--- config.mk ---
export PLATFORM = ihp-sg13g2
export DESIGN_NAME = sw_debouncer
export DESIGN_NICKNAME = d
export VERILOG_FILES = /design/src/rtl/sw_debouncer.sv
export SDC_FILE = /design/constraint.sdc
export NUM_CORES = 1
export LEC_CHECK = 0
export ABC_AREA = 1
export BUFFER_PORTS_ARGS = -buffer_cell sg13g2_buf_2
export CAP_MARGIN = 30
export CORE_UTILIZATION = 59
export CTS_CLUSTER_DIAMETER = 50
export DETAILED_ROUTE_END_ITERATION = 6
export PLACE_DENSITY = 0.85
export SYNTH_ARGS = -nofsm -noshare
export SYNTH_HDL_FRONTEND = slang
export SYNTH_SLANG_ARGS = --single-unit
--- constraint.sdc ---
create_clock -name clock -period 1.54 [get_ports clock]
set_input_delay 0 -clock clock [delete_from_list [all_inputs] [get_ports clock]]
set_output_delay 0 -clock clock [all_outputs]
set_load 0.02 [all_outputs]
--- src/rtl/sw_debouncer.sv ---
// ----------------------------------------------------------------------------
// sw_debouncer
//
// Conditions the raw slide-switch bus before it reaches the LED shift-register
// top level. Each switch bit goes through a two-flop synchronizer and then
// through its own counter-based debouncer. A bit's new level is accepted only
// after the synchronized input has disagreed with the accepted level for
// DEBOUNCE_LIMIT consecutive cycles. Any bounce back to the accepted level
// restarts the hold window from zero.
//
// Ports:
//   clock        in   1      system clock, all state updates on rising edge
//   i_reset      in   1      synchronous, active-high reset
//   i_sw         in   NB_SW  raw asynchronous switch inputs
//   o_sw         out  NB_SW  debounced, stable switch vector
//   o_sw_rise    out  NB_SW  per-bit one-cycle pulse on an o_sw 0->1 change
//   o_sw_fall    out  NB_SW  per-bit one-cycle pulse on an o_sw 1->0 change
//   o_sw_change  out  1      one-cycle pulse when any bit rises or falls
//
// Parameters:
//   NB_SW           number of switch bits conditioned
//   NB_COUNTER      width of each per-bit debounce counter
//   DEBOUNCE_LIMIT  hold time in cycles, legal range 1 .. 2**NB_COUNTER-1
// ----------------------------------------------------------------------------
module sw_debouncer #(
    parameter int NB_SW          = 4,
    parameter int NB_COUNTER     = 14,
    parameter int DEBOUNCE_LIMIT = 10000
) (
    input  logic             clock,
    input  logic             i_reset,
    input  logic [NB_SW-1:0] i_sw,
    output logic [NB_SW-1:0] o_sw,
    output logic [NB_SW-1:0] o_sw_rise,
    output logic [NB_SW-1:0] o_sw_fall,
    output logic             o_sw_change
);

    // Counter value on the last cycle of the hold window. Reaching it while
    // the input still disagrees commits the new level on this edge, so the
    // counter never needs to count past it and cannot wrap.
    localparam logic [NB_COUNTER-1:0] LAST_COUNT = NB_COUNTER'(DEBOUNCE_LIMIT - 1);
    localparam logic [NB_COUNTER-1:0] COUNT_ONE  = NB_COUNTER'(1);

    logic [NB_SW-1:0]      syncFirst_q;
    logic [NB_SW-1:0]      syncSecond_q;

    logic [NB_SW-1:0]      stable_q;
    logic [NB_SW-1:0]      stable_d;
    logic [NB_SW-1:0]      rise_q;
    logic [NB_SW-1:0]      rise_d;
    logic [NB_SW-1:0]      fall_q;
    logic [NB_SW-1:0]      fall_d;
    logic [NB_COUNTER-1:0] count_q [NB_SW];
    logic [NB_COUNTER-1:0] count_d [NB_SW];

    // Two-flop synchronizer. The first stage may go metastable; only the
    // second stage is ever looked at by the debounce logic.
    always_ff @(posedge clock) begin
        if (i_reset) begin
            syncFirst_q  <= '0;
            syncSecond_q <= '0;
        end else begin
            syncFirst_q  <= i_sw;
            syncSecond_q <= syncFirst_q;
        end
    end

    // Per-bit debounce decision. A bit whose synchronized input agrees with
    // the accepted level just keeps its counter at zero. A disagreeing bit
    // counts up, and on the last count of the window it takes the new level
    // and raises the rise or fall strobe that matches the direction. Strobes
    // default low, so they last exactly one cycle.
    always_comb begin
        stable_d = stable_q;
        rise_d   = '0;
        fall_d   = '0;
        for (int b = 0; b < NB_SW; b++) begin
            count_d[b] = count_q[b];
            if (syncSecond_q[b] == stable_q[b]) begin
                count_d[b] = '0;
            end else if (count_q[b] == LAST_COUNT) begin
                stable_d[b] = syncSecond_q[b];
                count_d[b]  = '0;
                rise_d[b]   = syncSecond_q[b];
                fall_d[b]   = ~syncSecond_q[b];
            end else begin
                count_d[b] = count_q[b] + COUNT_ONE;
            end
        end
    end

    // Debounce state registers. Reset wipes any count in progress so every
    // bit restarts from an accepted level of 0.
    always_ff @(posedge clock) begin
        if (i_reset) begin
            stable_q <= '0;
            rise_q   <= '0;
            fall_q   <= '0;
            for (int b = 0; b < NB_SW; b++) begin
                count_q[b] <= '0;
            end
        end else begin
            stable_q <= stable_d;
            rise_q   <= rise_d;
            fall_q   <= fall_d;
            for (int b = 0; b < NB_SW; b++) begin
                count_q[b] <= count_d[b];
            end
        end
    end

    // The change pulse is derived from the registered strobes, so it lines up
    // with them and is a single pulse even when several bits move together.
    always_comb begin
        o_sw        = stable_q;
        o_sw_rise   = rise_q;
        o_sw_fall   = fall_q;
        o_sw_change = |(rise_q | fall_q);
    end

endmodule
Yosys cells after proc, flatten, opt, wreduce, memory -nomap -nowiden
Memories as Yosys holds them, arrays and structs flattened.
Cells that the tools add are included.
{"block": "word_totals", "regBits": 20, "mem_bits_rw": 56, "word_cells": 68, "memories": 1}
{"block": "op_classes", "n_addsub": 4, "n_eq_ne": 8, "n_mux": 15, "bitwise_logic": 17, "n_reduce_logical": 9}
{"memory": "count_q", "depth": 4, "word_bits": 14, "rd": 4, "rd_ports_with_merged_regs": 0, "wr": 4, "line_no": "54", "text": "logic [NB_COUNTER-1:0] count_q [NB_SW];"}
{"cell": "14-bit 2-to-1 mux", "n": 12}
{"cell": "14-bit by 1-bit adder with 14-bit output, second input constant", "n": 4}
{"cell": "14-bit == test, second input constant", "n": 4}
{"cell": "1-bit NOT", "n": 12}
{"cell": "3-bit OR reduction", "n": 4}
{"cell": "2-bit AND reduction", "n": 4}
{"cell": "1-bit == test", "n": 4}
{"cell": "1-bit bitwise OR", "n": 4}
{"cell": "4-bit bitwise OR", "n": 1}
{"cell": "4-bit OR reduction", "n": 1}
{"cell": "1-bit 2-to-1 mux", "n": 3}

Depth between registers and ports, before layout
Gate-level depths: netlist (run 1).
{"block": "logic_depth", "ltp_word": 4, "ltp_mapped": 12, "ltp_nobuf": 12}

Least setup slack after synthesis (run 1)
No wires, ideal clock.
{"block": "synth_timing", "path_type": "flip-flop to flip-flop", "start": "mem count_q[3][2]", "end": "mem count_q[3][13]", "setup_ns": 0.119, "arrival_ns": 1.141, "required_time_ns": 1.421, "slack_ns": 0.279, "path_stages_with_launch": 10, "path_buffers": 0, "synth_period_minus_slack_ns": 1.261, "cell_sequence": "dfrbpq_1 -> inv_8 -> nor3_2 -> nand3_1 -> nor3_2 -> nand3_1 -> nor3_2 -> nand2_2 -> nand2_2 -> nor2b_2"}
{"element": "start, declared", "line_no": "54"}

==> results of run 1 <==
==> report_power, final <==
part           switching, mW  internal (mW)
clock                  0.492          0.789
sequential           0.00436           2.68
combinational         0.0398         0.0193
==> sequential cells by signal, indices dropped and copies added, names as in the netlist <==
signal        flops
count_q          56
o_sw              4
o_sw_fall         4
o_sw_rise         4
syncFirst_q       4
syncSecond_q      4
==> repair_timing <==
| action | 4_1_cts | 5_1_grt |
|---|---|---|
| endpoints found under the setup margin | 0 | 5 |
| endpoints found under the hold margin | 18 | 0 |
| hold buffers | 5 | 0 |
| resized for setup | 0 | 6 |
| setup buffers | 0 | 5 |
==> cell families after synthesis <==
kind of cell,Yosys count,share of synthesized area [%]
flops,76,60.91
compound gates,8,1.245
other cells,1,0.1187
simple gates,219,31.32
xor+xnor,3,0.7124
buf+inv,60,5.699
==> worst max path at each step <==
| stage | end | cells past startpoint | start | slack, ps |
|---|---|---|---|---|
| 6_report | count_q[3][13] | 9 | count_q[3][2] | 110 |
| 5_1_grt | count_q[2][13] | 12 | count_q[2][0] | -20 |
| 4_1_cts | count_q[2][13] | 12 | count_q[2][0] | 30 |
| 3_5_place_dp | count_q[2][13] | 12 | count_q[2][0] | 90 |
| 3_3_place_gp | count_q[3][13] | 9 | count_q[3][2] | 210 |
| 2_1_floorplan | count_q[3][13] | 9 | count_q[3][2] | 280 |
==> layout make-up <==
type                            instances  area, sq um
Fill cell                             431         2569
Inverter                               55        312.1
Tie cell                               76        551.6
Timing Repair Buffer                   34        324.8
Sequential cell                        76         3723
Clock inverter                          4        21.77
Clock buffer                           17        391.9
Multi-Input combinational cell        230         2059
==> through the flow <==
stage	cell area, sq um	hold WS [ps]	utilization, %	total power, mW	setup slack, ps
after floorplan	6657	90.13	-	2.750	279.5
after global placement	6828	153.2	68.59	2.759	211.0
after detailed placement	6828	153.3	68.59	2.761	92.16
after CTS	7323	181.3	73.57	4.049	27.89
after global routing	7385	177.8	74.19	4.148	-19.63
final	7385	199.1	74.19	4.027	109.5
==> worst register-to-register path, delay by kind of cell, from the launching register on <==
kind          cells  stage delay, ps
simple gates      8            1040
flops             1             240
buf+inv           1              40
==> layer usage <==
layer	vias to the layer above	part of all wire (%)	wire [um]
Metal5	-	0	0
Metal3	38	38	3313
Metal1	1400	-	-
Metal4	0	2.3	199
Metal2	1066	60	5223
==> placed cells by master (no fill, tap or decap), types with 5 or more instances in the layout <==
cell type       n
tiehi          76
buf_1          11
nor4_1          6
dlygate4sd3_1   5
dfrbpq_1       76
nor2_1         73
nand3_1        11
inv_1          58
nor3_1         51
nand4_1         5
nand2_2         9
buf_2          18
buf_8          16
nor2b_2         8
nor2b_1        15
nor3_2          9
nand2_1        29
==> summary.md, run 1 <==
| Metric | Value |
|---|---|
| Metal3 Use GR | 9.953% |
| Grt ovf | 0 |
| Post-synthesis sequential area ratio | about three fifths |
| Synth Area per Inst | between 15 and 20 sq um |
| Setup crit end kind | flop |
| DR DRC count | 0 |
| Die height | 136.8 um |
| Worst Reg-to-Reg Cells | 9 |
| Post-Synthesis Cells | 367 |
| DR pass1 iterations | 4 |
| Via-per-instance ratio | roughly 5.1 |
| Ant. Diodes | 0 |
| Drt initial violations | 155 |
| Largest stage delay on the critical path | 240 ps |
| Worst slew margin | 91.15% |
| Area leader, netlist | dfrbpq_1 |
| Clk_skew | approximately 3.0 ps |
| Hold WC Path Type | primary input to flop |
| Crit path max-delay family | simple AND/OR/NAND/NOR gates |
| DIE WIDTH | 136.8 um |
| Top cells by area, synth | dfrbpq_1 61%, nor2_1 8.8%, nor3_1 7.7%, inv_1 4.8%, nand2_1 3.9% |
| H-tree depth | 4 |
| Worst path cell trace | inv_8, nor3_2, nand3_1, nor3_2, nand3_1, nor3_2, nand2_2, nand2_2, nor2b_2 |
| Min-delay src | i_sw[0] |
| Starting Density | 61.41% |
| Fin nets | 496 |
| Wire per inst | 17.75 um |
| Most Crowded Layer GR | Metal2 |
| Share of cells above drive strength 1 | 13.01% |
| Post-synth top area share | 60.91% |
| Die ar. | 18,710 sq um |
| CTS tree | done |
| Final Cycle Share | 92.89% |
| Slew Viols, Final | 0 |
| Hold Path Stages | 3 |
| Clock latency on the worst-skew pair | 330 ps |
| Area Overhead vs Synth | 20.81% |
| Most common cell on crit path | nor3_2 |
| Post-Syn Area | 6113 sq um |
| DR vias | 2,504 |
| FF-to-FF Start | count_q[3][2] |
| Core area | approximately 10000 sq um |
| Hold EP | syncFirst_q[0] |
| Antenna-violating nets left | 0 |
| Most common cell in the netlist | dfrbpq_1 |
| Pwr dens | 545.3 nW/um^2 |
| Worst path required time | about 1800 ps |
| P_leak | 198.5 nW |
| Final TNS setup | 0 ps |
| Synth Register Bits | 76 |
| Slowest stage cell, crit path | dfrbpq_1 |
| DP HPWL | 6691 um |
| Gp weighted congestion | 0.4853 |
| Crit start category | flop |
| Crit Path Class | flop to flop |
| I/O pins | 19 |
| Fmax | 0.6991 GHz |
| Synth cell count leaders | 76 x dfrbpq_1, 74 x nor2_1, 54 x inv_1 |
| Largest net degree at the start of global routing | 17 |
| Ys flop type | dfrbpq_1 |
| CTS Buffer Depth | 2 |
| Failing checks | max-fanout violations |
| GRT Metal2 Usage | a little under a fifth |
| Port bufs | 18 |
| Placed cell count | 461 |
| IR drop worst, VDD | roughly 6 mV |
| Fin. Hold Viols | 0 |
| CTS buffer count | 17 |
| Metal4 GRT Util | less than 1% |
| First-pass GRT wire length | 14,390 um |
| Synth warn | 1 |
| Final Non-Filler Cells | a little under 500 |
| Root Driver | buf_4 |
| Worst path arrival time | 1640 ps |
| DRT Wirelength | a little under 9000 um |
| Slew @ Worst Pin | ~220 ps |
| R2R Setup Slk | 110 ps |
| Min Tclk post-route | about 1400 ps |
| Clock sink total | 76 |
| Clock-pin slew on the worst setup and hold paths | 30 ps |
| Final Setup Violations | 0 |
| Yosys cell types | 21 |
| Number of max-cap violations | 0 |
| Pins over their fanout limit | 1 |
| Row count | 26 |
| Well Taps | 0 |
| Antenna violations before repair | 0 |
| Vias in the first global route | 2,540 |
| Status | finished, violations left |
| Worst R2R End | count_q[3][13] |
| Worst path buffer plus inverter count | 1 |
| Max FO, Critical Path | 5 |
| All-Layer GR Usage | between 7 and 8% |
Power figures use the tool's default switching activity.
==> run 2, diff against run 1 <==
--- a/config.mk
+++ b/config.mk
@@ -11,7 +11,7 @@
 export CORE_UTILIZATION = 59
 export CTS_CLUSTER_DIAMETER = 50
 export DETAILED_ROUTE_END_ITERATION = 6
-export PLACE_DENSITY = 0.85
+export PLACE_DENSITY_LB_ADDON = 0.25
 export SYNTH_ARGS = -nofsm -noshare
 export SYNTH_HDL_FRONTEND = slang
 export SYNTH_SLANG_ARGS = --single-unit
==> run 2 against run 1 <==
The run still ends with max-fanout violations unresolved. Combinational power down 1%. Clock skew up 0.58 ps. Power about the same. Setup slack worse by 11 ps. Sequential share of layout area up 0.12 points. Via count down 1.2%. Cell count up 0.20%. Critical path depth up 3. Register-to-register slack about the same. Clock-buffer cell count unchanged. Hold slack better by 3.5 ps. Largest power group unchanged.
==> summary.md, run 2 (synthesis results as in run 1) <==
| Metric | Value |
|---|---|
| Status | finished, violations left |
| Failing checks | max-fanout violations |
| Worst slew margin | 91.27% (+0.12 points) |
| Worst path required time | 1740 ps (about the same) |
| First-pass GRT wire length | 13,800 um (-4.1%) |
| P_leak | 196.7 nW (-0.91%) |
| Worst path arrival time | 1640 ps (about the same) |
| Final Setup Violations | 0 (unchanged) |
| Critical Path Sink | count_q[0][13] |
| Top reg by flops | count_q |
| Antenna violations before repair | 0 (unchanged) |
| Clock latency on the worst-skew pair | 330 ps (about the same) |
| Share of cells above drive strength 1 | 11.76% (-1.2 points) |
| Critical path origin | count_q[0][0] |
| Psw | 537.0 uW (about the same) |
| Root Driver | buf_4 |
| Sequential power share | 66.7% (about the same) |
| Comb pwr share | 1.4% (about the same) |
| Drt initial violations | 105 (-32%) |
| DRT Wirelength | 8388 um (-4.0%) |
| CTS buffer count | 17 (unchanged) |
| Well Taps | 0 (unchanged) |
| Internal power | 3.490 mW (about the same) |
| Area Overhead vs Synth | 20.51% |
| Starting Density | 61.41% (unchanged) |
| Largest net degree at the start of global routing | 17 (unchanged) |
| Clk_skew | 3.541 ps (+0.5803 ps) |
| Die ar. | 18,710 sq um (unchanged) |
| Fin. Hold Viols | 0 (unchanged) |
| Pins over their fanout limit | 1 (unchanged) |
| Die height | 136.8 um (unchanged) |
| Final Cycle Share | 93.57% (+0.68 points) |
| CTS Buffer Depth | 2 (unchanged) |
| Gp weighted congestion | 0.4734 (-2.5%) |
| Setup crit end kind | flop |
| Hold WS | 202.6 ps (+3.531 ps) |
| CTS tree | done |
| Slew @ Worst Pin | 218.8 ps (-2.997 ps) |
| Fin nets | 497 (+0.20%) |
| R2R Setup Slk | 100 ps (about the same) |
| Max reg flops | 56 (unchanged) |
| Via-per-instance ratio | 5.018 (-1.4%) |
| Port bufs | 18 (unchanged) |
| PostCTS Resize Cnt | 0 (unchanged) |
| DR DRC count | 0 (unchanged) |
| Clock-pin slew on the worst setup and hold paths | 30 ps (about the same) |
| Max FO, Critical Path | 4 (-1) |
| Grt ovf | 0 (unchanged) |
| Crit Path Class | flop to flop |
| Fmax | 0.6939 GHz (-0.73%) |
| Vias in the first global route | 2,488 (-2.0%) |
| Hold WC Path Type | primary input to flop |
| Setup WS post-layout | 98.97 ps (-10.52 ps) |
| Row count | 26 (unchanged) |
| FF-to-FF Start | count_q[0][0] |
| Clock sink total | 76 (unchanged) |
| Worst R2R End | count_q[0][13] |
| All-Layer GR Usage | 6.723% (-0.29 points) |
| Ant. Diodes | 0 (unchanged) |
| IR drop worst, VDD | 6.748 mV (+12%) |
| Switching part of the total | 13.33% (about the same) |
| Most frequent cells in the layout | 76 x dfrbpq_1, 76 x tiehi, 74 x nor2_1, 58 x inv_1, 52 x nor3_1 |
| Setup WS pre-CTS | 137.8 ps (+45.65 ps) |
| Min Tclk post-route | 1441 ps (+10.52 ps) |
| RSZ-0062 raised after global routing | yes |
| Worst Reg-to-Reg Cells | 12 (+3) |
| H-tree depth | 4 (unchanged) |
| Crit start category | flop |
| Number of max-cap violations | 0 (unchanged) |
| Wire per inst | 17.01 um (-4.2%) |
| I/O pins | 19 (unchanged) |
| Core area | 9954 sq um (unchanged) |
| Slew Viols, Final | 0 (unchanged) |
| DP HPWL | 6142 um (-8.2%) |
| DR pass1 iterations | 4 (unchanged) |
| DR vias | 2,474 (-1.2%) |
| Pwr dens | 546.8 nW/um^2 (+0.27%) |
| DIE WIDTH | 136.8 um (unchanged) |
| Clock Power Share | 31.9% (about the same) |
| Antenna-violating nets left | 0 (unchanged) |
-- run 2: cell types whose count changed in the layout (fill, tap and decap cells not counted), sizes merged --
| cell | before | now |
|---|---|---|
| buf | 46 | 47 |
-- run 2: final cells by class --
class,count,area [sq um]
Sequential cell,76,3723
Tie cell,76,551.6
Inverter,55,312.1
Multi-Input combinational cell,230,2034
Clock buffer,17,391.9
Timing Repair Buffer,35,332.0
Clock inverter,4,21.77
Fill cell,438,2587
-- run 2: worst min-delay path by stage --
stage / start / end / slack [ps] / cells past startpoint
2_1_floorplan: i_sw[0] / syncFirst_q[0] / 90 / 1
3_3_place_gp: i_sw[0] / syncFirst_q[0] / 150 / 2
3_5_place_dp: i_sw[2] / syncFirst_q[2] / 150 / 2
4_1_cts: i_sw[0] / syncFirst_q[0] / 180 / 3
5_1_grt: i_reset / syncSecond_q[1] / 190 / 3
6_report: i_sw[3] / syncFirst_q[3] / 200 / 3
-- run 2: power groups by stage --
stage	sequential (mW)	combinational (mW)	clock, mW
2_1_floorplan	2.71	0.0374	0
3_3_place_gp	2.71	0.0459	0
3_5_place_dp	2.71	0.0467	0
4_1_cts	2.69	0.0543	1.31
5_1_grt	2.68	0.0677	1.40
6_report	2.69	0.0584	1.28
-- run 2: through the flow --
step           TNS, ps  power (mW)  cells  utilization, %  area (sq um)
2_1_floorplan        0       2.750    442               -          6657
6_report             0       4.028    493           74.01          7366
5_1_grt         -66.70       4.149    493           74.01          7366
3_3_place_gp         0       2.759    461           68.59          6828
3_5_place_dp         0       2.760    461           68.59          6828
4_1_cts              0       4.050    487           73.57          7323
-- run 2: worst max-delay path: stages, from the launching register on --
cell,delay (ps)
dfrbpq_1,200
nand2_1,90
nor2b_2,80
nand2_1,90
nor2b_2,80
nand2_1,90
nor2b_2,80
nand2_1,90
nor3_2,150
nand2_1,110
nor2b_1,120
nor2_1,60
nor3_1,80
-- run 2: timing repair --
| item | in CTS | in global routing |
|---|---|---|
| setup endpoints to repair | 0 | 4 |
| hold buffers | 5 | 0 |
| endpoints found under the hold margin | 18 | 0 |
| setup buffers | 0 | 6 |
-- run 2: routing by layer --
metal	up-vias	GRT usage, %	wire [um]
Metal5	-	0	10
Metal4	2	0	211
Metal3	52	9.291	3084
Metal2	1020	18.73	5081
Metal1	1400	-	-
==> run 3, diff against run 2 <==
--- a/config.mk
+++ b/config.mk
@@ -9,6 +9,7 @@
 export BUFFER_PORTS_ARGS = -buffer_cell sg13g2_buf_2
 export CAP_MARGIN = 30
 export CORE_UTILIZATION = 59
+export CTS_BUF_LIST = sg13g2_buf_16
 export CTS_CLUSTER_DIAMETER = 50
 export DETAILED_ROUTE_END_ITERATION = 6
 export PLACE_DENSITY_LB_ADDON = 0.25
==> run 3 against run 2 <==
The flow still finishes with violations (max-fanout violations). Die area unchanged. Combinational power rose by 2%. Sequential cell count unchanged. Utilization increased by 4.4 points. Non-clock buffer count is 7 higher. First-iteration DRC count is 25% higher. Critical path depth decreased by 3. Largest power group unchanged. Highest routed layer unchanged.
==> summary.md, run 3 (synthesis results as in run 1) <==
| Metric | Value |
|---|---|
| Status | finished, violations left |
| Failing checks | max-fanout violations |
| Hold WC Path Type | flop to flop |
| Fmax | 0.6747 GHz (-2.8%) |
| Worst R2R End | count_q[3][13] |
| Max FO, Critical Path | 4 (unchanged) |
| Critical Path Sink | count_q[3][13] |
| R2R Setup Slk | 60 ps (-40 ps) |
| Area Overhead vs Synth | 27.60% |
| Root Driver | buf_16 |
| Comb pwr share | 1.2% (-0.2 points) |
| Ant. Diodes | 0 (unchanged) |
| Most Crowded Layer GR | Metal2 |
| Antenna-violating nets left | 0 (unchanged) |
| Metal4 GRT Util | 0% (unchanged) |
| Routed length on Metal2 | 5347 um (+5.2%) |
| GRT Metal2 Usage | 19.67% (+0.94 points) |
| Fillers | 387 (-12%) |
| Slew Viols, Final | 0 (unchanged) |
| Metal3 Use GR | 9.681% (+0.39 points) |
| Slew @ Worst Pin | 217.4 ps (-1.384 ps) |
| DRT Wirelength | 8860 um (+5.6%) |
| Drt initial violations | 131 (+25%) |
| I/O pins | 19 (unchanged) |
| CTS Buffer Depth | 2 (unchanged) |
| Final Cycle Share | 96.24% (+2.7 points) |
| Total Power | 4.969 mW (+23%) |
| Core area | 9954 sq um (unchanged) |
| Clock-pin slew on the worst setup and hold paths | 20 ps (about the same) |
| Number of max-cap violations | 0 (unchanged) |
| Min Tclk post-route | 1482 ps (+41.09 ps) |
| Setup WS post-layout | 57.88 ps (-41.09 ps) |
| Fin nets | 504 (+1.4%) |
| Wire per inst | 17.72 um (+4.1%) |
| Critical Path Stages | 9 (-3) |
| Slowest stage cell, crit path | dfrbpq_1 |
| Die ar. | 18,710 sq um (unchanged) |
| Internal power | 4.305 mW (+23%) |
| DR DRC count | 0 (unchanged) |
| Clk_skew | 2.087 ps (-1.454 ps) |
| Setup WS pre-CTS | 137.8 ps (unchanged) |
| All-Layer GR Usage | 7.038% (+0.32 points) |
| Clock Power Share | 44.6% (+13 points) |
| Worst Reg-to-Reg Cells | 9 (-3) |
| Well Taps | 0 (unchanged) |
| Clock latency on the worst-skew pair | 210 ps (-120 ps) |
| Pins over their fanout limit | 1 (unchanged) |
| Worst slew margin | 91.33% (about the same) |
| P_leak | 188.0 nW (-4.5%) |
| Worst path buffer plus inverter count | 0 (unchanged) |
| Row count | 26 (unchanged) |
| DR pass1 iterations | 4 (unchanged) |
| Starting Density | 61.41% (unchanged) |
| Critical path origin | count_q[3][0] |
| Final Setup Violations | 0 (unchanged) |
| Clock sink total | 76 (unchanged) |
| Crit path max-delay family | simple AND/OR/NAND/NOR gates |
| Fin. Hold Viols | 0 (unchanged) |
| Max reg flops | 56 (unchanged) |
| WL Metal3 | 3273 um (+6.1%) |
| CTS tree | done |
| Via-per-instance ratio | 5.140 (+2.4%) |
| Crit Path Class | flop to flop |
| Largest net degree at the start of global routing | 17 (unchanged) |
| Share of cells above drive strength 1 | 11.80% (+0.035 points) |
| H-tree depth | 4 (unchanged) |
| Setup crit end kind | flop |
| IR drop worst, VDD | 13.25 mV (+96%) |
| Port bufs | 18 (unchanged) |
| Worst path required time | 1630 ps (-110 ps) |
| DIE WIDTH | 136.8 um (unchanged) |
| Antenna violations before repair | 0 (unchanged) |
| Pwr dens | 637.0 nW/um^2 (+17%) |
| Vias in the first global route | 2,498 (+0.40%) |
| Sequential power share | 54.2% (-13 points) |
| DR vias | 2,570 (+3.9%) |
| FF-to-FF Start | count_q[3][0] |
| Worst path arrival time | 1570 ps (-70 ps) |
| Switching part of the total | 13.35% (about the same) |
| Gp weighted congestion | 0.4734 (unchanged) |
| First-pass GRT wire length | 14,330 um (+3.8%) |
| Worst path cell trace | nand2_2, nor3_2, nand3_1, nor3_2, nand3_1, nor3_2, nand2_2, nand2_2, nor2b_2 |
| CTS buffer count | 17 (unchanged) |
| DP HPWL | 6142 um (unchanged) |
| Hold WS | 255.9 ps (+53.26 ps) |
| Largest stage delay on the critical path | 210 ps (about the same) |
| Grt ovf | 0 (unchanged) |
| Psw | 663.1 uW (+23%) |
| Top reg by flops | count_q |
| Placed inst area | 6828 sq um (unchanged) |
| Most frequent cells in the layout | 76 x dfrbpq_1, 76 x tiehi, 74 x nor2_1, 58 x inv_1, 52 x nor3_1 |
| Die height | 136.8 um (unchanged) |
| Finished layout cell area | 7800 sq um (+5.9%) |
| WL Metal4 | 214 um (+1.4%) |
| Crit start category | flop |
[run 3: cell types whose count changed in the layout (fill, tap and decap cells not counted)]
cell / before / now
buf_8: 16 / 0
buf_4: 1 / 0
buf_1: 12 / 19
nand2_2: 5 / 6
nand2_1: 33 / 32
buf_16: 0 / 17
[run 3: cell type report]
type	count	area, sq um	share of cell area [%]
tie cells	76	551.6	7.071
inverters	55	312.1	4.001
flip-flops and latches	76	3723	47.73
clock buffers	17	771.1	9.886
repair buffers	42	382.8	4.908
multi-input cells	230	2038	26.12
clock inverters	4	21.77	0.2791
[run 3: timing repair]
item / 4_1_cts / 5_1_grt
hold buffers: 5 / 0
setup buffers: 0 / 13
gates resized for setup: 0 / 1
endpoints found under the hold margin: 5 / 0
endpoints found under the setup margin: 0 / 5
[run 3: worst min-delay path by stage]
| stage | cells after the start | end | from |
|---|---|---|---|
| 2_1_floorplan | 1 | syncFirst_q[0] | i_sw[0] |
| 3_3_place_gp | 2 | syncFirst_q[0] | i_sw[0] |
| 3_5_place_dp | 2 | syncFirst_q[2] | i_sw[2] |
| 4_1_cts | 1 | syncSecond_q[0] | syncFirst_q[0] |
| 5_1_grt | 1 | syncSecond_q[1] | syncFirst_q[1] |
| 6_report | 1 | syncSecond_q[0] | syncFirst_q[0] |
[run 3: power groups by stage]
stage | registers, mW | logic, mW | clock network [mW]
final | 2.69 | 0.0593 | 2.22
after detailed placement | 2.71 | 0.0467 | 0
after floorplan | 2.71 | 0.0374 | 0
after global placement | 2.71 | 0.0459 | 0
after global routing | 2.69 | 0.0688 | 2.32
after CTS | 2.69 | 0.0545 | 2.25
[run 3: per-stage QoR]
stage               util, %  instances  setup TNS (ps)
global route          78.36        500          -97.47
detailed placement    68.59        461               0
CTS                   77.38        487               0
floorplan                 -        442               0
global placement      68.59        461               0
finish                78.36        500               0
[run 3: worst register-to-register path: cells and delay by family, from the launching register on]
family | cells | stage delay, ps
DFF | 1 | 210
and+or+nand+nor | 9 | 1160
[run 3: routing by layer]
layer | part of all wire (%) | up-vias
Metal5 | 0.28 | -
Metal1 | - | 1420
Metal2 | 60 | 1091
Metal4 | 2.4 | 6
Metal3 | 37 | 53
